### src/rtl/uart_pkg.sv
// Shared UART definitions: transmitter FSM states, data-bit encodings and frame sizing.
package uart_pkg;

   typedef enum logic [2:0] {
      ST_IDLE,
      ST_START,
      ST_DATA,
      ST_PARITY,
      ST_STOP
   } tx_state_e;

   localparam logic [1:0] DB5 = 2'b00;
   localparam logic [1:0] DB6 = 2'b01;
   localparam logic [1:0] DB7 = 2'b10;
   localparam logic [1:0] DB8 = 2'b11;

   // Clock cycles in one frame with bit period p: start + data + parity + stop(s).
   function automatic int unsigned frame_cycles(input int unsigned p, input logic [1:0] data_bits,
                                                input logic parity_en, input logic two_stop);
      return p * (2 + 5 + int'(data_bits) + int'(parity_en) + int'(two_stop));
   endfunction

endpackage

### src/rtl/uart_sync_fifo.sv
// Synchronous first-word-fall-through FIFO; the head entry is on rdata_o whenever empty_o is low.
module uart_sync_fifo #(
   parameter int WIDTH = 8,
   parameter int DEPTH = 8,
   localparam int AW = $clog2(DEPTH),
   localparam int LW = AW + 1
) (
   input  logic             clk,
   input  logic             resetn,
   input  logic             push_i,
   input  logic [WIDTH-1:0] wdata_i,
   input  logic             pop_i,
   output logic [WIDTH-1:0] rdata_o,
   output logic             full_o,
   output logic             empty_o,
   output logic [LW-1:0]    level_o
);

   logic [WIDTH-1:0] mem_q [DEPTH];
   logic [AW-1:0]    wr_ptr_q;
   logic [AW-1:0]    rd_ptr_q;
   logic [LW-1:0]    level_q;
   logic             do_push;
   logic             do_pop;

   assign full_o  = (level_q == LW'(DEPTH));
   assign empty_o = (level_q == '0);
   assign do_push = push_i && !full_o;
   assign do_pop  = pop_i && !empty_o;
   assign rdata_o = mem_q[rd_ptr_q];
   assign level_o = level_q;

   // NOTE: storage is deliberately not reset; level_q gates every read, so stale entries are never observed.
   always_ff @(posedge clk) begin
      if (do_push) mem_q[wr_ptr_q] <= wdata_i;
   end

   always_ff @(posedge clk) begin
      if (!resetn) begin
         wr_ptr_q <= '0;
         rd_ptr_q <= '0;
         level_q  <= '0;
      end else begin
         if (do_push) wr_ptr_q <= wr_ptr_q + 1'b1;
         if (do_pop)  rd_ptr_q <= rd_ptr_q + 1'b1;
         case ({do_push, do_pop})
            2'b10:   level_q <= level_q + 1'b1;
            2'b01:   level_q <= level_q - 1'b1;
            default: level_q <= level_q;
         endcase
      end
   end

endmodule

### src/rtl/uart_tx_cfg.sv
// Runtime-configurable UART transmitter (5-8 data bits, optional parity, 1/2 stop) fed from a TX FIFO.
module uart_tx_cfg
   import uart_pkg::*;
#(
   parameter int FIFO_DEPTH = 8,
   parameter int CNT_W = 16,
   localparam int LVL_W = $clog2(FIFO_DEPTH) + 1
) (
   input  logic             clk,
   input  logic             resetn,
   input  logic [CNT_W-1:0] cycles_per_bit,
   input  logic [1:0]       cfg_data_bits,
   input  logic             cfg_parity_en,
   input  logic             cfg_parity_odd,
   input  logic             cfg_two_stop,
   input  logic             tx_enable,
   input  logic             s_valid,
   output logic             s_ready,
   input  logic [7:0]       s_data,
   output logic             txd,
   output logic             busy,
   output logic [LVL_W-1:0] fifo_level
);

   tx_state_e        state_q, state_d;
   logic [CNT_W-1:0] cnt_q, cnt_d;
   logic [CNT_W-1:0] per_q, per_d;
   logic [2:0]       bit_q, bit_d;
   logic [2:0]       last_bit_q, last_bit_d;
   logic [7:0]       data_q, data_d;
   logic             stop_q, stop_d;
   logic             par_en_q, par_en_d;
   logic             par_odd_q, par_odd_d;
   logic             two_stop_q, two_stop_d;
   logic             txd_q, txd_d;

   logic             fifo_pop;
   logic             fifo_full;
   logic             fifo_empty;
   logic [7:0]       fifo_rdata;
   logic [CNT_W-1:0] per_eff;
   logic             bit_end;
   logic             launch;
   logic             par_bit;

   uart_sync_fifo #(
      .WIDTH (8),
      .DEPTH (FIFO_DEPTH)
   ) u_fifo (
      .clk     (clk),
      .resetn  (resetn),
      .push_i  (s_valid),
      .wdata_i (s_data),
      .pop_i   (fifo_pop),
      .rdata_o (fifo_rdata),
      .full_o  (fifo_full),
      .empty_o (fifo_empty),
      .level_o (fifo_level)
   );

   assign s_ready = !fifo_full;
   assign busy    = (state_q != ST_IDLE);
   assign txd     = txd_q;

   assign per_eff = (cycles_per_bit < CNT_W'(2)) ? CNT_W'(2) : cycles_per_bit;
   assign bit_end = (cnt_q == per_q - 1'b1);
   // A new frame may start from idle or on the very last cycle of the final stop bit.
   assign launch  = (state_q == ST_IDLE || (state_q == ST_STOP && bit_end && stop_q == two_stop_q))
                    && !fifo_empty && tx_enable;
   assign par_bit = (^(data_q & (8'hFF >> (3'd7 - last_bit_q)))) ^ par_odd_q;

   // NOTE: next-state logic is purely combinational with every output defaulted first (no latches);
   // the state register below uses non-blocking assignments only.
   always_comb begin
      state_d    = state_q;
      cnt_d      = cnt_q;
      per_d      = per_q;
      bit_d      = bit_q;
      last_bit_d = last_bit_q;
      data_d     = data_q;
      stop_d     = stop_q;
      par_en_d   = par_en_q;
      par_odd_d  = par_odd_q;
      two_stop_d = two_stop_q;
      fifo_pop   = 1'b0;

      if (state_q != ST_IDLE) cnt_d = bit_end ? '0 : cnt_q + 1'b1;

      if (launch) begin
         state_d    = ST_START;
         cnt_d      = '0;
         bit_d      = '0;
         stop_d     = 1'b0;
         data_d     = fifo_rdata;
         per_d      = per_eff;
         par_en_d   = cfg_parity_en;
         par_odd_d  = cfg_parity_odd;
         two_stop_d = cfg_two_stop;
         fifo_pop   = 1'b1;
         case (cfg_data_bits)
            DB5:     last_bit_d = 3'd4;
            DB6:     last_bit_d = 3'd5;
            DB7:     last_bit_d = 3'd6;
            DB8:     last_bit_d = 3'd7;
            default: last_bit_d = 3'd7;
         endcase
      end else if (bit_end) begin
         case (state_q)
            ST_START:  state_d = ST_DATA;
            ST_DATA: begin
               if (bit_q == last_bit_q) state_d = par_en_q ? ST_PARITY : ST_STOP;
               else                     bit_d   = bit_q + 1'b1;
            end
            ST_PARITY: state_d = ST_STOP;
            ST_STOP: begin
               if (stop_q == two_stop_q) state_d = ST_IDLE;
               else                      stop_d  = 1'b1;
            end
            default:   state_d = state_q;
         endcase
      end

      // txd is registered from the upcoming state so the line moves on the same edge as the FSM.
      case (state_d)
         ST_START:  txd_d = 1'b0;
         ST_DATA:   txd_d = data_d[bit_d];
         ST_PARITY: txd_d = par_bit;
         default:   txd_d = 1'b1;
      endcase
   end

   always_ff @(posedge clk) begin
      if (!resetn) begin
         state_q    <= ST_IDLE;
         cnt_q      <= '0;
         per_q      <= CNT_W'(2);
         bit_q      <= '0;
         last_bit_q <= 3'd7;
         data_q     <= '0;
         stop_q     <= 1'b0;
         par_en_q   <= 1'b0;
         par_odd_q  <= 1'b0;
         two_stop_q <= 1'b0;
         txd_q      <= 1'b1;
      end else begin
         state_q    <= state_d;
         cnt_q      <= cnt_d;
         per_q      <= per_d;
         bit_q      <= bit_d;
         last_bit_q <= last_bit_d;
         data_q     <= data_d;
         stop_q     <= stop_d;
         par_en_q   <= par_en_d;
         par_odd_q  <= par_odd_d;
         two_stop_q <= two_stop_d;
         txd_q      <= txd_d;
      end
   end

endmodule
### config.mk
export PLATFORM = asap7
export DESIGN_NAME = uart_tx_cfg
export DESIGN_NICKNAME = d
export VERILOG_FILES = /design/src/rtl/uart_pkg.sv /design/src/rtl/uart_sync_fifo.sv /design/src/rtl/uart_tx_cfg.sv
export SDC_FILE = /design/constraint.sdc
export NUM_CORES = 1
export LEC_CHECK = 0
export ABC_AREA = 0
export BUFFER_PORTS_ARGS = -buffer_cell BUFx3_ASAP7_75t_R
export CELL_PAD_IN_SITES_DETAIL_PLACEMENT = 0
export CELL_PAD_IN_SITES_GLOBAL_PLACEMENT = 1
export CORE_MARGIN = 1.5
export CORE_UTILIZATION = 54
export CORNER = TC
export CTS_BUF_LIST = BUFx8_ASAP7_75t_R
export CTS_CLUSTER_DIAMETER = 25
export DETAILED_ROUTE_END_ITERATION = 12
export PLACE_DENSITY_LB_ADDON = 0.1
export REMOVE_ABC_BUFFERS = 1
export SYNTH_ARGS = -nofsm -noshare
export SYNTH_HDL_FRONTEND = slang
export SYNTH_SLANG_ARGS = --single-unit
### constraint.sdc
# times in ps, capacitances in fF
create_clock -name clk -period 1201 [get_ports clk]
set_input_delay 60.05 -clock clk [delete_from_list [all_inputs] [get_ports clk]]
set_output_delay 60.05 -clock clk [all_outputs]
set_load 5 [all_outputs]
# Yosys cells after proc, flatten, opt, wreduce, memory -nomap -nowiden
# Memory sizes are Yosys's and may differ from the RTL's. A register that Yosys moved wholly into a read port is not among the register bits.
# Cells that the tools add are included.
[word_totals] word_cells=86 ram_bits=64 register_bits=64 n_memories=1 input_bits=33 out_inout_bits=7
[mem_list] name="u_fifo.mem_q" depth=8 width=8 read_ports=1 rd_clocked_by_memory_dff=1 write_ports=1 line_no="uart_sync_fifo.sv:19" text="logic [WIDTH-1:0] mem_q [DEPTH];"
[classes] shift=1 eq_ne=16 reduce_logical=17 n_lt_le_gt_ge=2 addsub=8 n_bitwise=4 mux=23
[ops] operator="3-bit two-way mux" count=11
[ops] operator="16-bit two-way mux" count=2
[ops] operator="3-bit case mux with 4 select lines" count=2
[ops] operator="16-bit by 1-bit adder with 16-bit output (second input constant)" count=1
[ops] operator="16-bit == test" count=1
[ops] operator="16-bit by 2-bit < comparator with 1-bit output (second input constant)" count=1
[ops] operator="16-bit by 1-bit subtractor with 16-bit output (second input constant)" count=1
[ops] operator="3-bit by 2-bit == test with 1-bit output (second input constant)" count=4
[ops] operator="3-bit by 1-bit adder with 3-bit output (second input constant)" count=3
[ops] operator="8-bit bitwise AND" count=1
[ops] operator="8-bit two-way mux" count=1
[ops] operator="4-bit case mux with 2 select lines" count=1
[ops] operator="8-bit XOR reduction" count=1
[ops] operator="8-bit by 3-bit right shift with 8-bit output (first input constant)" count=1
[ops] operator="2-bit == test (second input constant)" count=3
[ops] operator="3-bit by 1-bit == test with 1-bit output (second input constant)" count=2
[ops] operator="1-bit logical AND" count=6
[ops] operator="4-bit by 1-bit adder with 4-bit output (second input constant)" count=1
[ops] operator="2-bit by 1-bit == test with 1-bit output (second input constant)" count=2
[ops] operator="4-bit == test (second input constant)" count=1
[ops] operator="4-bit zero test" count=1
[ops] operator="3-bit by 4-bit < comparator with 1-bit output (second input constant)" count=1
[ops] operator="1-bit two-way mux" count=4
[ops] operator="4-bit by 1-bit subtractor with 4-bit output (second input constant)" count=1
[ops] operator="16 further kinds" count=18

# Logic depth before layout (Yosys ltp)
# Gate-level depths: netlist of the first run.
[depth] ltp_word=11 depth_mapped=14 ltp_nobuf=12

# Hierarchy
# From an unflattened synthesis of the first run, not the netlist that was laid out.
[hier_totals] hier_cells=792 area_unflattened_um2=103.912
[modules_own_cells] mod="uart_sync_fifo" seq_area_each_um2=22.453 n_inst=1 area_each_um2=55.652 cells_each=422
[modules_own_cells] mod="uart_tx_cfg" seq_area_each_um2=15.455 n_inst=1 area_each_um2=48.260 cells_each=370

# Worst setup path before layout of the first run
# Ideal clock, no wire load.
[synth_timing] path_type="register to register" from="register per_q[1]" to="register u_fifo.level_q[2], in the netlist u_fifo.level_o[2]" n_path_buf=2 path_stages_with_launch=15 arrival_ps=495.1 setup_slack_ps=688.8 cell_sequence="DFFHQNx1 AND4x1 BUFx3 XNOR2x2 AO21x1 OR5x1 OR5x1 NAND2x1 BUFx2 AND2x2 FAx1 AND3x1 AO21x1 XNOR2x2 AND2x2"
[synth_via] elab_chain_len=11 word_cells_on_any_way=13 cone_classes="add/sub: 1; eq/ne: 3; mux: 2; reduce/logical: 7"
[synth_rtl] element="start, declared" line_no="uart_tx_cfg.sv:27" text="logic [CNT_W-1:0] per_q, per_d;"
[synth_rtl] element="start signal, assigned" line_no="uart_tx_cfg.sv:148" text="per_q <= per_d;"
[synth_rtl] element="16-bit by 1-bit subtractor with 16-bit output (*)" line_no="uart_tx_cfg.sv:66" text="assign bit_end = (cnt_q == per_q - 1'b1);"
[synth_rtl] element="16-bit == test (*)" line_no="uart_tx_cfg.sv:66"
[synth_rtl] element="1-bit logical AND (*) (2 in a row)" line_no="uart_tx_cfg.sv:68" text="assign launch = (state_q == ST_IDLE || (state_q == ST_STOP && bit_end && stop_q == two_stop_q))"
[synth_rtl] element="1-bit logical OR (*)" line_no="uart_tx_cfg.sv:68"
[synth_rtl] element="1-bit logical AND (*) (2 in a row)" line_no="uart_tx_cfg.sv:69" text="&& !fifo_empty && tx_enable;"
[synth_rtl] element="1-bit two-way mux (*)" line_no="uart_tx_cfg.sv:89" text="if (launch) begin"
[synth_rtl] element="1-bit logical AND (*)" line_no="uart_sync_fifo.sv:29" text="assign do_pop = pop_i && !empty_o;"
[synth_rtl] element="2-bit by 1-bit == test with 1-bit output or 2-bit == test (tied branches)" line_no="uart_sync_fifo.sv:46" text="case ({do_push, do_pop})"
[synth_rtl] element="4-bit case mux with 2 select lines or 2-bit nonzero test (tied branches)"
[synth_rtl] element="end signal, assigned" line_no="uart_sync_fifo.sv:47" text="2'b10: level_q <= level_q + 1'b1;"
[synth_rtl] element="end signal, assigned" line_no="uart_sync_fifo.sv:48" text="2'b01: level_q <= level_q - 1'b1;"
[synth_rtl] element="end signal, assigned" line_no="uart_sync_fifo.sv:49" text="default: level_q <= level_q;"
[synth_rtl] element="end, declared" line_no="uart_sync_fifo.sv:22" text="logic [LW-1:0] level_q;"
# Mark *: on every way between the ends. The rest lies on a longest branch, timed or not.
# A chain may end at the register's enable or synchronous reset.

# Worst setup path in the final report of the first run
[layout_timing] from="register per_q[3]" to="register u_fifo.level_q[2], in the netlist u_fifo.level_o[2]"
# The elaborated chain is that of the path after synthesis.

==> metrics.md, run 1 <==
| Metric | Value |
|---|---|
| CTS-repair resized insts | 0 |
| Global Route Usage Sum | 0.0831 |
| Die footprint | between 200 and 300 um2 |
| Class of the worst hold path | input pin to flop |
| PD cells | slightly below 6000 nW/um2 |
| Worst R2R Start | per_q[3] |
| Clock-pin slew reported for the worst setup and hold paths after clock tree synthesis | between 15 and 20 ps |
| Via count normalized by instance count | 7.57 |
| Global placer's final weighted congestion | between 0.5 and 0.6 |
| Number of diodes | 0 |
| Tcrit/Tclk final | 0.513 |
| Max-Slew Margin vs Limit | 0.260 |
| Clk root buf | BUFx8 |
| Unrepaired setup endpoints after global routing | no |
| Min-Delay Path Depth | 2 |
| Critical path endpoint category | flop |
| CTS H-tree lvls | 4 |
| Avg Synthesized Cell Area | 0.128 um2 |
| WP buf/inv | 0 |
| Class of the most critical setup path | flop to flop |
| Depth of the critical timing path with buffers and inverters included | 12 |
| Hold endpoint | per_q[0] |
| P_leak | 91.8 nW |
| Share of flip-flops with an asynchronous set or reset after synthesis | 0 |
| Maxcap violations | 0 |
| Post-synthesis instance total | 780 |
| Antenna Violating Nets Remaining | 0 |
| Die Width | ~17 um |
| Count of cell types in the netlist | 39 |
| Max VDD drop | 1.43 mV |
| Critical Path, Cell by Cell | AND4x1, XNOR2x2, AO21x1, OR5x1, OR5x1, NAND2x1, AND2x2, FAx1, AND3x1, AO21x1, XNOR2x2, AND2x2 |
| CTS buffer count | 17 |
| Combined area of the multi-input logic cells | around 56 um2 |
| Final global-route overflow total | 0 |
| Quantity of I/O buffers inserted on ports | 39 |
| Number of global-route vias before repair | roughly 6,200 |
| Required time reported for the critical path endpoint | between 1000 and 1500 ps |
| Starting utilization of the core area | 0.557 |
| TritonCTS clock tree | done |
| Number of synthesis warnings | 1 |
| Sequential-to-total area share from yosys stat | 0.379 |
| Syn-to-layout area delta | 7.45% |
| Maximum clock rate | roughly 1600 MHz |
| Wirelength per Cell | approximately 2.1 um |
| Worst-margin pin slew | between 200 and 250 ps |
| Run status | finished, final reports clean |
| Pre-CTS worst setup slack | 579 ps |
| Number of setup buffers added after CTS | 0 |
| Number of buffers inserted by hold repair at cts | 0 |
| Total routed wirelength | 1.92 mm |
| Global-route wire length before repair | between 3 and 4 mm |
| Boundary pin count | 40 |
| Hold_sp | cycles_per_bit[0] |
| R2r setup slk | approximately 590 ps |
| Worst-path cell with the longest stage delay | OR5x1 |
| 1st-iter DRT viols | between 150 and 200 |
| Final HPWL DP | ~1.3 mm |
| Family of cells with the greatest summed delay on the critical path | simple AND/OR/NAND/NOR gates |
| # setup viols final | 0 |
| RR Endpoint | u_fifo.level_o[2] |
| Crit path time final | roughly 600 ps |
| Synth Cell Area | approximately 100 um2 |
| Post-synthesis register bit count | 130 |
| 1st-pass router iterations | 4 |
| Largest net degree at the start of global routing | 55 |
| Total count of max-transition violations in the final report | 0 |
| Final-stage net count | ~830 |
| Count of fill cells added during filler insertion | 925 |
| Chip height | 16.6 um |
| Number of hold violations in the final report | 0 |
| Via Count | roughly 6,800 |
| CP Data Arrival Time | 666 ps |
| Layout Skew | about 5.4 ps |
| Sequential cell area | 37.9 um2 |
| Biggest cell delay along the critical path | ~94 ps |
| Minimum setup slack in the final design | 585 ps |
| Fraction of layout instances using a drive strength above 1 | 0.281 |
| Accumulated negative setup slack | 0 ps |
| Max Fanout on Critical Path | 14 |
| Clock Latency Late Sink | 65 ps |
| Row cnt | 49 |
| Maximum buffer depth of the clock tree | 2 |
| Most used flip-flop cell after synthesis | DFFHQNx1 |
| FF-to-FF path depth | 12 |
| DRC violation count after routing | 0 |
| Total core area | around 180 um2 |
| Sink Count | 130 |
| Startpoint types | flop |
==> cells by family (layout without fill, tap and decap cells) <==
group	after synthesis	count (layout)	share of synthesized area
AOI/OAI and AO/OA	202	202	0.212
xor gates and xnor gates	40	40	0.0642
adders and majority gates	1	1	0.00204
buffers and inverters	107	131	0.0614
DFF	130	130	0.379
and+or+nand+nor	300	300	0.281
==> state kept, by name, indices dropped and copies added, names as in the netlist, 2 cells and up, named ones only <==
register and flops:
bit_q 3, cnt_q 16, data_q 8, last_bit_q 2, per_q 16, state_q 3, u_fifo.level_o 4, u_fifo.mem_q 64
u_fifo.rd_ptr_q 3, u_fifo.wr_ptr_q 3
==> Yosys cell counts (all sizes together) (8+ instances only) <==
library cell / count / area [um2]
OA21: 11 / 1.12
OA211: 47 / 5.48
AND3: 33 / 2.89
OAI21: 11 / 1.28
DFFHQN: 130 / 37.9
AND2: 30 / 2.62
OR3: 32 / 2.80
OR2: 12 / 1.05
INV: 60 / 2.62
OR5: 9 / 1.05
AND4: 16 / 1.72
NAND2: 65 / 5.74
NOR2: 72 / 6.30
AO21: 107 / 9.36
XNOR2: 27 / 4.33
XOR2: 13 / 2.08
NAND3: 8 / 1.28
BUF: 47 / 3.51
AO32: 8 / 0.933
OR4: 17 / 1.75
==> where the power goes <==
part / leakage (nW) / switching (mW) / internal, mW
Combinational: 56.9 / 0.122 / 0.151
Sequential: 29.1 / 0.0429 / 0.204
Clock: 5.87 / 0.0573 / 0.0569
==> routing by layer <==
metal | GRT usage | share of wire | up-vias | routed length, um
M1 | - | - | 2723 | -
M2 | 0.178 | 0.39 | 3742 | 748
M3 | 0.178 | 0.52 | 298 | 995
M4 | 0.0233 | 0.066 | 64 | 127
M5 | 0.0210 | 0.023 | 0 | 44
M6 | 0 | 0 | 0 | 0
M7 | 0 | 0 | - | 0
==> cells in the final DEF, fill, tap and decap left out, types with 12 or more instances in the layout <==
cell        n
AND2x2     30
AND3x1     33
AO21x1    106
BUFx3      39
BUFx8      18
DFFHQNx1  129
INVx1      61
NAND2x1    64
NOR2x1     72
OA211x2    47
OR2x2      12
OR3x1      32
OR4x1      16
XNOR2x2    27
XOR2x2     13
==> layout make-up <==
type / instances / share of cell area
Timing Repair Buffer: 39 / 0.0318
Clock inverter: 14 / 0.0141
Multi-Input combinational cell: 543 / 0.521
Clock buffer: 18 / 0.0293
Tap cell: 98 / 0.0266
Sequential cell: 130 / 0.353
Inverter: 60 / 0.0244
==> through the flow <==
step,instances,area [um2],hold WS (ps),util,power (mW)
CTS,902,107,15.6,0.599,0.635
global route,902,107,14.1,0.599,0.654
global placement,870,103,62.6,0.573,0.520
floorplan,733,96.4,61.9,-,0.487
finish,902,107,17.0,0.599,0.635
detailed placement,870,103,64.4,0.573,0.523
==> worst register-to-register path, delay by kind of cell (launching register included) <==
kind	cells	stage delay, ps
and+or+nand+nor	7	382
adders and majority gates	1	23
xor gates and xnor gates	2	81
DFF	1	71
AOI/OAI and AO/OA	2	46
==> how the worst max path moves through the flow <==
stage / from / end / slack [ps]
finish: per_q[3] / u_fifo.level_o[2] / 585
global route: per_q[3] / u_fifo.level_o[2] / 567
CTS: per_q[3] / u_fifo.level_o[2] / 586
detailed placement: per_q[1] / u_fifo.level_o[2] / 579
global placement: per_q[1] / u_fifo.level_o[2] / 592
floorplan: per_q[1] / txd / 589
Note: power is estimated with default switching activity, not from simulation.
==> inputs of run 2 (changes only) <==
CORE_UTILIZATION = 50   (was 54)
clock period = 610 ps   (was 1201 ps; I/O delays follow)
==> run 2 against run 1 <==
Sequential cell count unchanged. Hold slack got worse by 13 ps. Utilization is 3.2 points lower. Cell count increased by 4.2%. Power up 97%. Die area grew 6.5%. Worst setup slack worse by 510 ps. Clock power is 91% higher. Fmax is 15% higher. Global-route usage shrank 0.37 points. Sequential power grew 94%. Largest power group unchanged.
==> metrics.md, run 2 (same netlist as run 1, synthesis figures left out) <==
| Metric | Value |
|---|---|
| Run status | finished, final reports clean (unchanged) |
| Crit path time final | 537 ps (was 616 ps) |
| Post-Route Hold Slack | 4.52 ps (was 17.0 ps) |
| Biggest cell delay along the critical path | 73 ps (was 94 ps) |
| Power after layout | 1.25 mW (was 0.635 mW) |
| # setup viols final | 0 (unchanged) |
| Die footprint | 294 um2 (was 276 um2) |
| Register with the most flip-flops | u_fifo.mem_q (unchanged) |
| Flip-flop count of the largest register after layout | 64 (unchanged) |
| TritonCTS clock tree | done (unchanged) |
| Fraction of layout instances using a drive strength above 1 | 0.310 (was 0.281) |
| Via count normalized by instance count | 7.41 (was 7.57) |
| Max Fanout on Critical Path | 9 (was 14) |
| Worst-margin pin slew | 163 ps (was 237 ps) |
| CTS-repair resized insts | 0 (unchanged) |
| Clock Latency Late Sink | 64 ps (was 65 ps) |
| Family of cells with the greatest summed delay on the critical path | simple AND/OR/NAND/NOR gates (unchanged) |
| Maximum clock rate | 1860 MHz (was 1620 MHz) |
| Via Count | 6,964 (was 6,827) |
| Global-route wire length before repair | 3.09 mm (was 3.02 mm) |
| Global Route Usage Sum | 0.0794 (was 0.0831) |
| Quantity of I/O buffers inserted on ports | 39 (unchanged) |
| Syn-to-layout area delta | 10.0% (was 7.45%) |
| Total routed wirelength | 1.94 mm (was 1.92 mm) |
| Startpoint types | flop (unchanged) |
| P_leak | 94.6 nW (was 91.8 nW) |
| WP buf/inv | 0 (unchanged) |
| Placed instance area | 103 um2 (about the same) |
| Pre-CTS worst setup slack | 82.1 ps (was 579 ps) |
| Final non-filler cell area | 110 um2 (was 107 um2) |
| Global placer's final weighted congestion | 0.565 (was 0.548) |
| PD cells | 11,300 nW/um2 (was 5910 nW/um2) |
| Final HPWL DP | 1.36 mm (was 1.33 mm) |
| Registers with the most flip-flops | u_fifo.mem_q x64, cnt_q x16, per_q x16 (unchanged) |
| Boundary pin count | 40 (unchanged) |
| 1st-pass router iterations | 4 (unchanged) |
| Fraction of power consumed by combinational cells | 0.441 (was 0.431) |
| Class of the most critical setup path | flop to flop (unchanged) |
| Clk root buf | BUFx8 (unchanged) |
| Number of global-route vias before repair | 6,285 (was 6,249) |
| DRC violation count after routing | 0 (unchanged) |
| Reported net switching power | 0.438 mW (was 0.223 mW) |
| Sink Count | 130 (unchanged) |
| Count of fill cells added during filler insertion | 996 (was 925) |
| Number of diodes | 0 (unchanged) |
| Row cnt | 51 (was 49) |
| Worst-path cell with the longest stage delay | DFFHQNx1 (was OR5x1) |
| Tcrit/Tclk final | 0.880 (was 0.513) |
| Chip height | 17.1 um (was 16.6 um) |
| Part of the total power dissipated in the clock network | 0.175 (was 0.180) |
| Required time reported for the critical path endpoint | 667 ps (was 1251 ps) |
| Critical Path, Cell by Cell | AND4x1, XNOR2x2, OR4x1, AO211x2, OR5x1, OR4x1, OA211x2, AO33x2, OR3x1, OA31x2 (was AND4x1, XNOR2x2, AO21x1, OR5x1, OR5x1, NAND2x1, AND2x2, FAx1, AND3x1, AO21x1, XNOR2x2, AND2x2) |
| Die Width | 17.1 um (was 16.6 um) |
| Internal | 0.810 mW (was 0.412 mW) |
| Relative contribution of sequential cells to total power | 0.385 (was 0.389) |
| Layout Skew | 4.93 ps (was 5.41 ps) |
| Leading cell type in the layout, fill and taps excluded | DFFHQNx1 (unchanged) |
| Critical path endpoint category | flop (unchanged) |
| Maximum buffer depth of the clock tree | 2 (unchanged) |
| Total core area | 194 um2 (was 179 um2) |
| Largest net degree at the start of global routing | 47 (was 55) |
| 1st-iter DRT viols | 226 (was 170) |
| CTS buffer count | 17 (unchanged) |
| CP Data Arrival Time | 593 ps (was 666 ps) |
| Minimum setup slack in the final design | 73.5 ps (was 585 ps) |
| Number of setup buffers added after CTS | 0 (unchanged) |
| Clock-pin slew reported for the worst setup and hold paths after clock tree synthesis | 18 ps (was 16 ps) |
| Maxcap violations | 0 (unchanged) |
| Unrepaired setup endpoints after global routing | no (unchanged) |
| Dominant cell type by count on the critical path | OR4x1 |
| Final global-route overflow total | 0 (unchanged) |
| CTS H-tree lvls | 4 (unchanged) |
| Starting utilization of the core area | 0.515 (was 0.557) |
| Total count of max-transition violations in the final report | 0 (unchanged) |
| Commonest cells after routing, fill and taps aside | 129 x DFFHQNx1, 106 x AO21x1, 72 x NOR2x1, 64 x NAND2x1, 61 x INVx1 (unchanged) |
| Antenna Violating Nets Remaining | 0 (unchanged) |
| Accumulated negative setup slack | 0 ps (unchanged) |
| Class of the worst hold path | input pin to flop (unchanged) |
| Max-Slew Margin vs Limit | 0.489 (was 0.260) |
| Switching share of total power | 0.351 (about the same) |
| Final-stage net count | 859 (was 825) |
| Max VDD drop | 2.94 mV (was 1.43 mV) |
| Wirelength per Cell | 2.06 um (was 2.12 um) |
| Number of hold violations in the final report | 0 (unchanged) |
==> run 2: cell count changes in the layout (fill, tap and decap cells not counted) <==
cell	change
INVx4	+3
INVx5	-2
CKINVDCx5p33	-1
BUFx8	-1
CKINVDCx6p67	+1
INVx3	-2
BUFx2	+27
BUFx3	+7
INVx2	+2
==> run 2: repair_timing <==
action	in CTS	in global routing
hold buffers	26	1
endpoints found under the hold margin	82	1
setup endpoints to repair	0	0
==> run 2: metrics by stage <==
stage          instances  utilization
2_1_floorplan        733            -
6_report             940        0.567
4_1_cts              939        0.566
5_1_grt              940        0.567
3_5_place_dp         881        0.533
3_3_place_gp         881        0.533
==> run 2: final timing paths <==
check | from | end | slack [ps] | depth (start not counted)
max | per_q[1] | txd | 73 | 10
min | cfg_data_bits[0] | last_bit_q[0] | 5 | 3
max reg2reg | per_q[1] | txd | 73 | 10
min reg2reg | u_fifo.rd_ptr_q[1] | flop | 68 | 2
==> run 2: power by group through the flow <==
stage / Combinational [mW] / Clock (mW) / Sequential [mW]
after floorplan: 0.475 / 0 / 0.484
after global placement: 0.541 / 0 / 0.488
after detailed placement: 0.544 / 0 / 0.489
after CTS: 0.550 / 0.221 / 0.480
after global routing: 0.578 / 0.229 / 0.486
final: 0.550 / 0.218 / 0.480
==> run 2: metal layers <==
layer / track usage / vias to the layer above / wire length [um]
M7: 0 / - / 0
M2: 0.204 / 3768 / 884
M6: 0 / 0 / 0
M5: 0.0152 / 0 / 25
M1: - / 2791 / -
M3: 0.144 / 377 / 860
M4: 0.0246 / 28 / 164
==> run 2: cell type report <==
| cell class | instances | area (um2) | share of cell area |
|---|---|---|---|
| Multi-Input combinational cell | 543 | 55.9 | 0.508 |
| Sequential cell | 130 | 37.9 | 0.345 |
| Timing Repair Buffer | 73 | 5.99 | 0.0545 |
| Clock buffer | 17 | 2.97 | 0.0270 |
| Tap cell | 102 | 2.97 | 0.0270 |
| Inverter | 60 | 2.62 | 0.0239 |
| Clock inverter | 15 | 1.57 | 0.0143 |
==> run 2: worst register-to-register path, delay by kind of cell, from the launching register on <==
| family | cells | stage delay (ps) |
|---|---|---|
| simple gates | 5 | 268 |
| xor+xnor | 1 | 52 |
| compound gates | 4 | 138 |
| flops | 1 | 73 |
==> inputs of run 3 (changes only) <==
CORE_UTILIZATION = 46   (was 50)
clock period = 440 ps   (was 610 ps; I/O delays follow)
==> run 3 against run 2 <==
The run now ends with setup timing unresolved. Fmax up 11%. Sequential power increased by 35%. Die area up 7.1%. Power grew 55%. Clock power up 40%. Count of clock-buffer cells in the layout unchanged. Critical endpoint unchanged. Largest cell class unchanged. Highest routed layer unchanged.
==> metrics.md, run 3 (same netlist as run 1, synthesis figures left out) <==
| Metric | Value |
|---|---|
| Class of the most critical setup path | flop to flop (unchanged) |
| Max Fanout on Critical Path | 7 (was 9) |
| Number of diodes | 0 (unchanged) |
| Syn-to-layout area delta | 22.9% (was 10.0%) |
| Max VDD drop | 5.28 mV (was 2.94 mV) |
| M3 wire length | 977 um (was 860 um) |
| Total routed wirelength | 2.16 mm (was 1.94 mm) |
| Maxcap violations | 0 (unchanged) |
| Run status | finished with violations (was finished, final reports clean) |
| Row cnt | 54 (was 51) |
| Final HPWL DP | 1.51 mm (was 1.36 mm) |
| Critical Path, Cell by Cell | BUFx3, XNOR2x2, XNOR2x2, OR5x1, OR5x1, OR5x1, BUFx6f, AO21x1, AO32x1, AO33x2, OR3x1, OA31x2 (was AND4x1, XNOR2x2, OR4x1, AO211x2, OR5x1, OR4x1, OA211x2, AO33x2, OR3x1, OA31x2) |
| DRC violation count after routing | 0 (unchanged) |
| Non-filler instance count after layout | 1,061 (was 940) |
| Register with the most flip-flops | u_fifo.mem_q (unchanged) |
| Leading cell type in the layout, fill and taps excluded | DFFHQNx1 (unchanged) |
| Relative contribution of sequential cells to total power | 0.335 (was 0.385) |
| Die footprint | 315 um2 (was 294 um2) |
| Die Width | 17.7 um (was 17.1 um) |
| 1st-pass router iterations | 4 (unchanged) |
| Number of placed instances, taps included | 968 (was 881) |
| Layout Skew | 9.08 ps (was 4.93 ps) |
| Final-stage net count | 975 (was 859) |
| Minimum setup slack in the final design | -42.7 ps (was 73.5 ps) |
| Count of fill cells added during filler insertion | 1,104 (was 996) |
| Boundary pin count | 40 (unchanged) |
| Failing checks | setup timing |
| Sink Count | 130 (unchanged) |
| Clock-pin slew reported for the worst setup and hold paths after clock tree synthesis | 18 ps (about the same) |
| Critical path endpoint category | flop (unchanged) |
| Registers with the most flip-flops | u_fifo.mem_q x64, cnt_q x16, per_q x16 (unchanged) |
| Worst R2R Start | per_q[2] (was per_q[1]) |
| Required time reported for the critical path endpoint | 496 ps (was 667 ps) |
| Quantity of I/O buffers inserted on ports | 39 (unchanged) |
| Dominant cell type by count on the critical path | OR5x1 (was OR4x1) |
| Starting utilization of the core area | 0.467 (was 0.515) |
| M2 Routed Length | 978 um (was 884 um) |
| WP buf/inv | 2 (was 0) |
| Wirelength per Cell | 2.03 um (was 2.06 um) |
| Crit path time final | 483 ps (was 537 ps) |
| Flip-flop count of the largest register after layout | 64 (unchanged) |
| Global-route wire length before repair | 3.40 mm (was 3.09 mm) |
| Max-Slew Margin vs Limit | 0.474 (was 0.489) |
| Global Route Usage Sum | 0.0823 (was 0.0794) |
| # setup viols final | 41 (was 0) |
| M3 track demand over resource | 0.152 (was 0.144) |
| Reported net switching power | 0.662 mW (was 0.438 mW) |
| Busiest layer in global routing | M2 (unchanged) |
| M4 wire length | 173 um (was 164 um) |
| Unrepaired setup endpoints after global routing | yes (was no) |
| Pre-CTS worst setup slack | -41.8 ps (was 82.1 ps) |
| Antenna Violating Nets Remaining | 0 (unchanged) |
| Fraction of power consumed by combinational cells | 0.507 (was 0.441) |
| 1st-iter DRT viols | 151 (was 226) |
| Final global-route overflow total | 0 (unchanged) |
| Number of hold violations in the final report | 0 (unchanged) |
| Switching share of total power | 0.342 (was 0.351) |
| Internal | 1.27 mW (was 0.810 mW) |
| Biggest cell delay along the critical path | 59 ps (was 73 ps) |
| Total core area | 214 um2 (was 194 um2) |
| Clock Latency Late Sink | 67 ps (was 64 ps) |
| Class of the worst hold path | input pin to flop (unchanged) |
| Family of cells with the greatest summed delay on the critical path | simple AND/OR/NAND/NOR gates (unchanged) |
| Utilization after layout | 0.574 (was 0.567) |
| Total count of max-transition violations in the final report | 0 (unchanged) |
| Chip height | 17.7 um (was 17.1 um) |
| Maximum clock rate | 2070 MHz (was 1860 MHz) |
| Fraction of layout instances using a drive strength above 1 | 0.405 (was 0.310) |
| Number of global-route vias before repair | 6,915 (was 6,285) |
| P_leak | 119 nW (was 94.6 nW) |
| TritonCTS clock tree | done (unchanged) |
| Tcrit/Tclk final | 1.10 (was 0.880) |
| Launching element of the worst setup path | per_q[2] (was per_q[1]) |
| Post-Route Hold Slack | 2.58 ps (was 4.52 ps) |
| Part of the total power dissipated in the clock network | 0.158 (was 0.175) |
| CP Data Arrival Time | 539 ps (was 593 ps) |
| M2 track demand over resource | 0.211 (was 0.204) |
| Global placer's final weighted congestion | 0.563 (was 0.565) |
| Hold_sp | cycles_per_bit[4] (was cfg_data_bits[0]) |
| CTS buffer count | 17 (unchanged) |
| Clk root buf | BUFx8 (unchanged) |
| Via count normalized by instance count | 7.11 (was 7.41) |
| Worst-path cell with the longest stage delay | DFFHQNx1 (unchanged) |
| M4 layer usage reported by global route | 0.0224 (was 0.0246) |
| Commonest cells after routing, fill and taps aside | 129 x DFFHQNx1, 126 x BUFx3, 106 x AO21x1, 72 x NOR2x1, 61 x INVx1 (was 129 x DFFHQNx1, 106 x AO21x1, 72 x NOR2x1, 64 x NAND2x1, 61 x INVx1) |
| Maximum buffer depth of the clock tree | 2 (unchanged) |
| Startpoint types | flop (unchanged) |
| PD cells | 15,800 nW/um2 (was 11,300 nW/um2) |
| CTS H-tree lvls | 4 (unchanged) |
| Via Count | 7,543 (was 6,964) |
| Largest net degree at the start of global routing | 48 (was 47) |
| Worst-margin pin slew | 168 ps (was 163 ps) |
## run 3: cell types whose count changed in the layout (fill, tap and decap cells not counted), sizes merged
| cell | previous run | this run |
|---|---|---|
| BUF | 90 | 205 |
| INV | 74 | 73 |
| OA211 | 47 | 48 |
## run 3: metrics by stage
stage / TNS (ps) / power, mW / cell area (um2)
floorplan: -6560 / 1.33 / 96.4
global placement: -176 / 1.53 / 111
global route: -981 / 2.00 / 123
finish: -593 / 1.94 / 123
CTS: -246 / 1.88 / 120
detailed placement: -434 / 1.54 / 111
## run 3: path summary, 6_finish.rpt
check,slack [ps],end,cells past startpoint
setup / recovery,-43,txd,12
hold / removal,3,per_q[4],3
setup reg to reg,-43,txd,12
hold reg to reg,69,stop_q,2
## run 3: final cells by class
type	instances	area [um2]	share of cell area
inverter	60	2.62	0.0214
timing repair buffer	188	17.7	0.144
multi-input combinational	544	56.9	0.463
sequential	130	37.9	0.309
clock inverter	14	1.56	0.0127
clock buffer	17	2.97	0.0242
tap	108	3.15	0.0256
## run 3: routing by layer
| layer | part of all wire | vias to the layer above |
|---|---|---|
| M3 | 0.45 | 374 |
| M7 | 0 | - |
| M1 | - | 3024 |
| M2 | 0.45 | 4119 |
| M5 | 0.013 | 0 |
| M4 | 0.080 | 26 |
| M6 | 0 | 0 |
## run 3: tightest hold or removal path, cell delays in order
cell	delay, ps
BUFx2	15
BUFx3	17
OA211x2	30
## run 3: timing repair
item	in CTS	in global routing
gates resized for setup	12	28
pin swaps	18	26
endpoints found under the hold margin	84	7
setup endpoints to repair	39	50
gates cloned	2	1
setup buffers	12	7
hold buffers	35	6
## run 3: power groups by stage
| stage | clock network [mW] | registers, mW | logic [mW] |
|---|---|---|---|
| global route | 0.319 | 0.656 | 1.02 |
| floorplan | 0 | 0.671 | 0.659 |
| CTS | 0.308 | 0.650 | 0.918 |
| global placement | 0 | 0.661 | 0.869 |
| detailed placement | 0 | 0.663 | 0.876 |
| finish | 0.305 | 0.649 | 0.981 |
